===== config.mk =====
export PLATFORM = ihp-sg13g2
export DESIGN_NAME = ahb_bus_arbiter
export DESIGN_NICKNAME = d
export VERILOG_FILES = /design/src/rtl/ahb_bus_arbiter_pkg.sv /design/src/rtl/ahb_rr_priority_picker.sv /design/src/rtl/ahb_bus_arbiter.sv
export SDC_FILE = /design/constraint.sdc
export NUM_CORES = 1
export LEC_CHECK = 0
export BUFFER_PORTS_ARGS = -buffer_cell sg13g2_buf_4
export CORE_AREA = 20 20 83 86
export CTS_CLUSTER_SIZE = 8
export DETAILED_ROUTE_END_ITERATION = 12
export DIE_AREA = 0 0 103 106
export PLACE_DENSITY_LB_ADDON = 0.08
export RECOVER_POWER = 100
export SKIP_LAST_GASP = 1
export SYNTH_ARGS = -nofsm -noshare
export SYNTH_HDL_FRONTEND = slang
export SYNTH_SLANG_ARGS = --single-unit

===== constraint.sdc =====
create_clock -name hclk -period 3.38 [get_ports hclk]
set_input_delay 0.338 -clock hclk [delete_from_list [all_inputs] [get_ports hclk]]
set_output_delay 0.338 -clock hclk [all_outputs]
set_load 0.01 [all_outputs]

===== src/rtl/ahb_bus_arbiter_pkg.sv =====
// Shared AHB-Lite encodings and arbiter state type used by the bus arbiter slice.
// burstBeats() gives the number of beats after the NONSEQ for a fixed-length burst.
package ahb_bus_arbiter_pkg;

    typedef enum logic [1:0] {
        HTRANS_IDLE   = 2'b00,
        HTRANS_BUSY   = 2'b01,
        HTRANS_NONSEQ = 2'b10,
        HTRANS_SEQ    = 2'b11
    } ahbTransferEnum;

    typedef enum logic [2:0] {
        HBURST_SINGLE = 3'd0,
        HBURST_INCR   = 3'd1,
        HBURST_WRAP4  = 3'd2,
        HBURST_INCR4  = 3'd3,
        HBURST_WRAP8  = 3'd4,
        HBURST_INCR8  = 3'd5,
        HBURST_WRAP16 = 3'd6,
        HBURST_INCR16 = 3'd7
    } ahbBurstEnum;

    typedef enum logic [1:0] {
        ARB_IDLE   = 2'd0,
        ARB_OWNED  = 2'd1,
        ARB_BURST  = 2'd2,
        ARB_LOCKED = 2'd3
    } ahbArbStateEnum;

    localparam int BEAT_W = 5;

    // Undefined-length INCR counts like SINGLE: every beat is an arbitration point.
    function automatic logic [BEAT_W-1:0] burstBeats(input ahbBurstEnum burst);
        case (burst)
            HBURST_WRAP4,  HBURST_INCR4:  return 5'd3;
            HBURST_WRAP8,  HBURST_INCR8:  return 5'd7;
            HBURST_WRAP16, HBURST_INCR16: return 5'd15;
            default:                      return 5'd0;
        endcase
    endfunction

endpackage


===== src/rtl/ahb_rr_priority_picker.sv =====
// Combinational round-robin find-first: searches req starting one above ptr,
// wrapping, and reports the first requester (ptr itself is checked last).
module ahb_rr_priority_picker #(
    parameter int NO_OF_MASTERS = 4,
    parameter int HMASTER_WIDTH = (NO_OF_MASTERS == 1) ? 1 : $clog2(NO_OF_MASTERS)
) (
    input  logic [NO_OF_MASTERS-1:0] req,
    input  logic [HMASTER_WIDTH-1:0] ptr,
    output logic                     valid,
    output logic [HMASTER_WIDTH-1:0] idx
);

    int cand;

    always_comb begin
        valid = 1'b0;
        idx   = '0;
        cand  = 0;
        for (int i = 1; i <= NO_OF_MASTERS; i++) begin
            cand = (int'(ptr) + i) % NO_OF_MASTERS;
            if (!valid && req[cand[HMASTER_WIDTH-1:0]]) begin
                valid = 1'b1;
                idx   = cand[HMASTER_WIDTH-1:0];
            end
        end
    end

endmodule


===== src/rtl/ahb_bus_arbiter.sv =====
// Round-robin AHB-Lite arbiter: owns hgrant, the address-phase owner (hmaster)
// and the data-phase owner (hmasterData); never splits fixed bursts or locked sequences.
module ahb_bus_arbiter
    import ahb_bus_arbiter_pkg::*;
#(
    parameter int NO_OF_MASTERS  = 4,
    parameter int HMASTER_WIDTH  = (NO_OF_MASTERS == 1) ? 1 : $clog2(NO_OF_MASTERS),
    parameter int DEFAULT_MASTER = 0
) (
    input  logic                     hclk,
    input  logic                     hreset,
    input  logic [NO_OF_MASTERS-1:0] hbusreq,
    input  logic [NO_OF_MASTERS-1:0] hlock,
    input  ahbTransferEnum           htrans,
    input  ahbBurstEnum              hburst,
    input  logic                     hready,
    output logic [NO_OF_MASTERS-1:0] hgrant,
    output logic [HMASTER_WIDTH-1:0] hmaster,
    output logic [HMASTER_WIDTH-1:0] hmasterData,
    output logic                     hmastlock
);

    localparam logic [HMASTER_WIDTH-1:0] DEF_IDX   = HMASTER_WIDTH'(DEFAULT_MASTER);
    localparam logic [NO_OF_MASTERS-1:0] DEF_GRANT = NO_OF_MASTERS'(1) << DEFAULT_MASTER;

    ahbArbStateEnum           state_q, state_d;
    logic [BEAT_W-1:0]        beats_q, beats_d;
    logic [HMASTER_WIDTH-1:0] rr_q, rr_d;
    logic [HMASTER_WIDTH-1:0] owner_q, owner_d;
    logic                     accepted, arb_point, hold_lock;
    logic                     pick_valid;
    logic [HMASTER_WIDTH-1:0] pick_idx;

    ahb_rr_priority_picker #(
        .NO_OF_MASTERS(NO_OF_MASTERS),
        .HMASTER_WIDTH(HMASTER_WIDTH)
    ) u_picker (
        .req  (hbusreq),
        .ptr  (rr_q),
        .valid(pick_valid),
        .idx  (pick_idx)
    );

    // Remaining-beat count after this edge; hready=0 leaves it untouched.
    always_comb begin
        beats_d = beats_q;
        if (hready) begin
            case (htrans)
                HTRANS_NONSEQ: beats_d = burstBeats(hburst);
                HTRANS_SEQ:    beats_d = (beats_q == '0) ? '0 : beats_q - 1'b1;
                HTRANS_BUSY:   beats_d = beats_q;
                default:       beats_d = '0;
            endcase
        end
    end

    assign accepted  = hready && (htrans == HTRANS_NONSEQ || htrans == HTRANS_SEQ);
    assign arb_point = hready && (htrans == HTRANS_IDLE || (accepted && beats_d == '0));
    assign hold_lock = hlock[owner_q] && hbusreq[owner_q];

    always_ff @(posedge hclk) begin
        if (hreset) begin
            state_q <= ARB_IDLE;
        end else if (hready) begin
            state_q <= state_d;
        end
    end

    always_comb begin
        state_d = state_q;
        if (arb_point) begin
            if (hold_lock)       state_d = ARB_LOCKED;
            else if (pick_valid) state_d = ARB_OWNED;
            else                 state_d = ARB_IDLE;
        end else if (beats_d != '0 && state_q != ARB_LOCKED) begin
            state_d = ARB_BURST;
        end
    end

    // Grant selection: a locked owner that still requests keeps the bus.
    always_comb begin
        owner_d = owner_q;
        rr_d    = rr_q;
        if (arb_point && !hold_lock) begin
            if (pick_valid) begin
                owner_d = pick_idx;
                rr_d    = pick_idx;
            end else begin
                owner_d = DEF_IDX;
            end
        end
    end

    // hmaster trails the grant by one accepted cycle, hmasterData trails hmaster.
    always_ff @(posedge hclk) begin
        if (hreset) begin
            beats_q     <= '0;
            rr_q        <= DEF_IDX;
            owner_q     <= DEF_IDX;
            hgrant      <= DEF_GRANT;
            hmaster     <= DEF_IDX;
            hmasterData <= DEF_IDX;
            hmastlock   <= 1'b0;
        end else if (hready) begin
            beats_q     <= beats_d;
            rr_q        <= rr_d;
            owner_q     <= owner_d;
            hgrant      <= NO_OF_MASTERS'(1) << owner_d;
            hmaster     <= owner_q;
            hmasterData <= hmaster;
            hmastlock   <= hlock[owner_q];
        end
    end

endmodule


==> summary.md, run 1 <==
| Metric | Value |
|---|---|
| DR WL Metal4 | about 170 um |
| Post-DRT Antenna Nets | 0 |
| Slew @ Worst Pin | roughly 390 ps |
| Ports | 25 |
| Tap Count | 0 |
| Crit path buffers/inverters | 1 |
| Worst setup SP type | primary input |
| CP startpoint | hready |
| P_sw | ~0.093 mW |
| Max-slew violation count | 0 |
| Sw frac | around a fifth |
| Clk buf depth | 2 |
| Layout area overhead | 18.3% |
| Final net count | approximately 200 |
| CTS Buf Count | 5 |
| Post-Synthesis Cells | 141 |
| Largest net degree at the start of global routing | 9 |
| GPL Wtd Cong | roughly 0.50 |
| CP Data Required Time | between 3000 and 4000 ps |
| Ant diodes | 0 |
| TritonCTS clock tree | built |
| CTS H-tree lvls | 2 |
| Clock Power Share | between 15 and 20% |
| Flop2flop setup slack | between 1000 and 1500 ps |
| Main synth FF type | dfrbpq_1 |
| Most frequent cell after synthesis | nand2_1 |
| Critical Path End Type | flip-flop |
| CTS clk-pin slew, worst paths | approximately 50 ps |
| Synth Register Bits | 18 |
| Count of placed standard cells including taps | approximately 180 |
| Fin crit share | 59.0% |
| Max Cap Violations | 0 |
| Syn_area_per_cell | about 15 um^2 |
| Vias per cell | 6.07 |
| CP endpoint | hgrant[2] |
| Cell Pwr Density | 181 nW/um^2 |
| Total gr overflow | 0 |
| DR WL/cell | 21.7 um |
| Slowest stage cell, crit path | a21oi_1 |
| Reg2reg end | hgrant[2] |
| CP Class | primary input to flip-flop |
| Slew margin rel. | 84.4% |
| Crit path max fanout | 8 |
| Synth Warn # | 1 |
| Final setup viols | 0 |
| Crit path cell chain | buf_1, nand3b_1, or3_1, a221oi_1, nand4_1, a21oi_1, mux2_1, a21oi_1 |
| Reg-to-Reg Start | beats_q[0] |
| Data arrival, critical path | ~2000 ps |
| Instance count on the critical path | 8 |
| Final hold vios | 0 |
| Chip height | about 110 um |
| Area contributors post-synth | dfrbpq_1 41%, nand2_1 6.4%, a21oi_1 6.3% |
| DP Wirelength | 3310 um |
| Kind of cell adding the most delay to the critical path | simple AND/OR/NAND/NOR gates |
| Leak | between 80 and 90 nW |
| Die area | between 10,000 and 15,000 um^2 |
| Sequential fraction of the synthesis area | 40.7% |
| Unique masters post-synth | 32 |
| Rows | 16 |
| Worst path max stage delay | between 300 and 400 ps |
| CORE AREA | about 3800 um^2 |
| Critical path's most frequent cell | a21oi_1 |
| Internal Power | around 0.37 mW |
| # clock sinks | 18 |
| Yosys top cell area share | around two fifths |
| Die Wd | 103 um |
| Final wirelength | approximately 4100 um |
| Starting Density | a little under three fifths |
| First drt pass iteration count | 4 |
| Initial DRC count | 57 |
| Max Freq | between 500 and 600 MHz |
| Hold slack final | 306 ps |
| Max-fanout violation count | 0 |
| R2R depth | 7 |
| Routed via count | roughly 1,100 |
| HP Start | hmasterData[1] |
| Gr usage total | 5.55% |
| Seq pwr share | about two thirds |
| Metal2 Wirelength | 2150 um |
| Status | complete, no violations |
| Worst VDD drop | 0.00140 V |
| Period minus WS final | 1990 ps |
| Vias in the first global route | 1,153 |
| Share of cells above drive strength 1 | between 10% and 20% |
| PortBufs | 23 |
| Initial antenna violation count | 0 |
| CTS-repair resized insts | 0 |
| WL Metal3 | 1750 um |
| Hold buffers post-CTS | 0 |
| FILL cells | between 150 and 200 |
| CTS root buf | buf_2 |
| First-pass GRT wire length | 6750 um |
| Synth Cell Area | between 2000 and 2500 um^2 |
| Fin cells | 188 |
| Leading area contributor after synthesis | dfrbpq_1 |
| RSZ-0062 raised after global routing | no |
| # Post-CTS Setup Buffers | 0 |
| Worst Clk Skew | 5.86 ps |
| Clock Latency Late Sink | about 190 ps |
| DR top layer | Metal4 |
| Setup TNS | 0 ps |
| Synth cell count leaders | 19 x nand2_1, 18 x dfrbpq_1, 15 x a21oi_1, 15 x nor2_1, 10 x inv_1 |
| Remaining DRCs | 0 |
| Comb power frac | roughly 17% |
| Hold Crit Class | flip-flop to flip-flop |
-- metal layers --
layer / global-route usage, % / up-vias
Metal1: - / 584
Metal2: 15.0 / 512
Metal3: 8.23 / 46
Metal4: 0 / 0
Metal5: 0 / -
-- per-stage QoR --
step | utilization (%) | setup slack (ps) | total power [mW] | cell area, um^2
4_1_cts | 69.0 | 1570 | 0.470 | 2600
3_5_place_dp | 67.5 | 1390 | 0.394 | 2550
2_1_floorplan | - | 1750 | 0.367 | 2290
3_3_place_gp | 67.5 | 1430 | 0.390 | 2550
5_1_grt | 67.9 | 1220 | 0.483 | 2560
6_report | 67.9 | 1390 | 0.464 | 2560
-- layout make-up --
type	count	area, um^2	share of cell area (%)
timing repair buffer	29	341	13.3
inverter	10	54.4	2.12
tie	18	131	5.10
clock inverter	2	10.9	0.425
sequential	18	882	34.4
clock buffer	5	45.4	1.77
multi-input combinational	106	1100	42.8
-- placed cells by master, fill, tap and decap left out, types with 3 or more instances in the layout --
cell and instances:
dlygate4sd2_1 5, a21o_1 3, nand2_1 19, a221oi_1 6, buf_4 13, nor3_1 6
a21oi_1 16, buf_2 5, mux2_1 3, nand2b_1 5, buf_1 11, nor4_1 3
o21ai_1 5, dfrbpq_1 18, nor2b_1 3, and2_1 3, inv_1 12, nor2_1 15
nand4_1 3, tiehi 18
-- state kept, by name (all words and copies together) (netlist names) --
register / count
hgrant: 4
beats_q: 5
rr_q: 2
owner_q: 2
hmaster: 2
hmasterData: 2
hmastlock: 1
-- worst min path at each step --
stage                     endpoint  slack, ps  depth (start not counted)
CTS                 hmasterData[1]        320                          2
floorplan               beats_q[4]        280                          2
global route        hmasterData[1]        320                          2
finish              hmasterData[1]        310                          2
detailed placement  hmasterData[1]        300                          2
global placement    hmasterData[0]        300                          2
-- power by group through the flow --
stage | combinational [mW] | sequential, mW | clock [mW]
finish | 0.0779 | 0.309 | 0.0772
global route | 0.0859 | 0.309 | 0.0884
CTS | 0.0803 | 0.309 | 0.0811
detailed placement | 0.0799 | 0.314 | 0
global placement | 0.0773 | 0.313 | 0
floorplan | 0.0553 | 0.312 | 0
-- cell families (layout without fill, tap and decap cells) --
kind of cell	after synthesis	count (layout)	synth area share, %
simple gates	70	70	29.1
compound gates	30	30	14.8
flops	18	18	40.7
buf+inv	16	46	8.04
mux	6	6	6.95
other cells	1	18	0.335
-- tightest hold or removal path: cells and delay by family (launching register included) --
family	cells	cell delay, ps
AOI/OAI and AO/OA	1	50
DFF	1	180
and+or+nand+nor	1	40
Power figures use the tool's default switching activity.
==> run 2: changes to the inputs <==
- CORE_AREA: 20 20 83 86 -> not set
- CORE_ASPECT_RATIO: not set -> 1.1
- CORE_MARGIN: not set -> 20
- CORE_UTILIZATION: not set -> 50
- DIE_AREA: 0 0 103 106 -> not set
- clock period: 3.38 -> 1.6 ns (I/O delays scaled with it)
==> summary.md, run 2 (synthesis results as in run 1) <==
| Metric | Value |
|---|---|
| Max Freq | just over 600 MHz |
| Starting Density | 54.0% (-3.4 points) |
| PortBufs | 23 (unchanged) |
| Tap Count | 0 (unchanged) |
| Worst VDD drop | 0.00288 V (+110%) |
| Max-fanout violation count | 0 (unchanged) |
| Vias in the first global route | 1,144 (-0.78%) |
| Footprint of the multi-input gates | 1130 um^2 (+3.3%) |
| Clock Latency Late Sink | 190 ps (about the same) |
| Vias per cell | 5.69 (-6.3%) |
| Gr usage total | 5.72% (+0.17 points) |
| Flop2flop setup slack | -30 ps (-1520 ps) |
| Metal2 Wirelength | 2620 um (+22%) |
| DR WL/cell | 21.1 um (-2.5%) |
| Largest net degree at the start of global routing | 9 (unchanged) |
| Hold buffers post-CTS | 0 (unchanged) |
| Slew margin rel. | 90.0% (+5.5 points) |
| Final hold vios | 0 (unchanged) |
| Slew @ Worst Pin | 252 ps (-138 ps) |
| WL Metal3 | 1630 um (-6.6%) |
| Commonest non-fill, non-tap cell in the layout | buf_1 |
| Initial DRC count | 149 (+160%) |
| Max Cap Violations | 0 (unchanged) |
| First drt pass iteration count | 4 (unchanged) |
| Initial antenna violation count | 0 (unchanged) |
| Fin area | 2800 um^2 (+9.1%) |
| Critical Path End Type | flip-flop |
| Status | complete, but fails checks |
| Ports | 25 (unchanged) |
| Remaining DRCs | 0 (unchanged) |
| Share of cells above drive strength 1 | 17.1% (+4.9 points) |
| CP Class | flip-flop to flip-flop |
| Setup WS post-layout | -29.9 ps (-1420 ps) |
| Die area | 11,200 um^2 (+2.6%) |
| Hold Path Sink | beats_q[3] |
| Place WS | -45.0 ps (-1430 ps) |
| Data arrival, critical path | 1710 ps (-350 ps) |
| Seq. cell area | 884 um^2 (+0.21%) |
| Rows | 17 (+1) |
| Hold depth | 2 (unchanged) |
| Reg-to-Reg Start | beats_q[0] |
| GPL Wtd Cong | 0.475 (-5.4%) |
| Final net count | 226 (+11%) |
| Crit path max fanout | 6 (-2) |
| DP Wirelength | 3430 um (+3.7%) |
| Cell Pwr Density | 363 nW/um^2 (+100%) |
| Worst Clk Skew | 7.57 ps (+1.71 ps) |
| CTS Buf Count | 5 (unchanged) |
| Chip height | 109 um (+2.9%) |
| First-pass GRT wire length | 7060 um (+4.6%) |
| Failing checks | negative setup slack |
| FILL cells | 205 (+3.0%) |
| CTS H-tree lvls | 2 (unchanged) |
| RSZ-0062 raised after global routing | yes |
| Leak | 89.2 nW (+4.6%) |
| CORE AREA | 4010 um^2 (+6.2%) |
| R2R depth | 9 (+2) |
| Post-DRT Antenna Nets | 0 (unchanged) |
| Commonest cells after routing, fill and taps aside | 27 x buf_1, 18 x tiehi, 17 x nand2_1, 17 x dfrbpq_1, 15 x nor2_1 |
| Total gr overflow | 0 (unchanged) |
| Ant diodes | 0 (unchanged) |
| Setup TNS | -80.4 ps (-80.4 ps) |
| Final core utilization | 69.7% (+1.8 points) |
| Period minus WS final | around 1600 ps |
| Layout area overhead | 29.1% |
| Max-slew violation count | 0 (unchanged) |
| Routed via count | 1,195 (+4.6%) |
| TritonCTS clock tree | built |
| Die Wd | 103 um (-0.23%) |
| Largest Register | beats_q |
| CTS clk-pin slew, worst paths | 60 ps (about the same) |
| CP Data Required Time | 1680 ps (-1760 ps) |
| Worst setup SP type | flip-flop |
| CTS root buf | buf_2 |
| DR WL Metal4 | 180 um (+5.3%) |
| HP Start | hreset |
| Top Registers | beats_q (5), hgrant (4) |
| Max reg flops | 5 (unchanged) |
| # clock sinks | 18 (unchanged) |
| Final wirelength | 4430 um (+8.9%) |
| Hold Crit Class | primary input to flip-flop |
| DP Area | 2640 um^2 (+3.8%) |
| Reg2reg end | owner_q[0] |
| Fin crit share | 102% |
| Final setup viols | 4 (+4) |
| Clk buf depth | 2 (unchanged) |
run 2: cell types whose count changed in the layout (fill, tap and decap cells not counted), sizes merged:
cell	before	now
dlygate4sd2	5	6
buf	29	50
run 2: cell type report:
class / count / share of cell area, %
Clock buffer: 5 / 1.62
Clock inverter: 2 / 0.389
Inverter: 10 / 1.95
Multi-Input combinational cell: 106 / 40.6
Sequential cell: 18 / 31.6
Tie cell: 18 / 4.67
Timing Repair Buffer: 51 / 19.2
run 2: through the flow:
step | cells | hold slack (ps) | total power, mW
6_report | 210 | 129 | 1.01
2_1_floorplan | 158 | 213 | 0.776
3_5_place_dp | 194 | 296 | 0.840
5_1_grt | 210 | 113 | 1.06
4_1_cts | 204 | 120 | 1.01
3_3_place_gp | 194 | 299 | 0.835
run 2: routing by layer:
layer   part of all wire, %  GRT usage, %  vias up
Metal2                   59          16.3      527
Metal1                    -             -      630
Metal5                    0             0        -
Metal4                  4.1             0        0
Metal3                   37          7.71       38
run 2: worst max-delay path: stages, from the launching register on:
cell      delay, ps
dfrbpq_2        190
nand3b_1        240
or3_1           200
a221oi_1        190
nand4_1         150
buf_2           120
mux2_2          150
nand4_1         100
buf_2           130
a21oi_1          60
run 2: what timing repair did:
| item | 4_1_cts | 5_1_grt |
|---|---|---|
| endpoints found under the setup margin | 6 | 8 |
| pin swaps | 2 | 7 |
| resized for setup | 0 | 10 |
| setup buffers | 3 | 6 |
| gates cloned | 0 | 0 |
run 2: worst max path at each step:
stage	from	end	slack, ps	cells past startpoint
floorplan	beats_q[2]	hgrant[1]	120	7
global placement	htrans[1]	hgrant[1]	-30	9
detailed placement	htrans[1]	hgrant[1]	-40	9
CTS	beats_q[3]	rr_q[0]	8	9
global route	beats_q[0]	owner_q[0]	-140	9
finish	beats_q[0]	owner_q[0]	-30	9
run 2: report_power, final:
group	internal [mW]	switching, mW	total [mW]
clock	0.0659	0.102	0.168
combinational	0.101	0.0949	0.195
sequential	0.636	0.0141	0.650
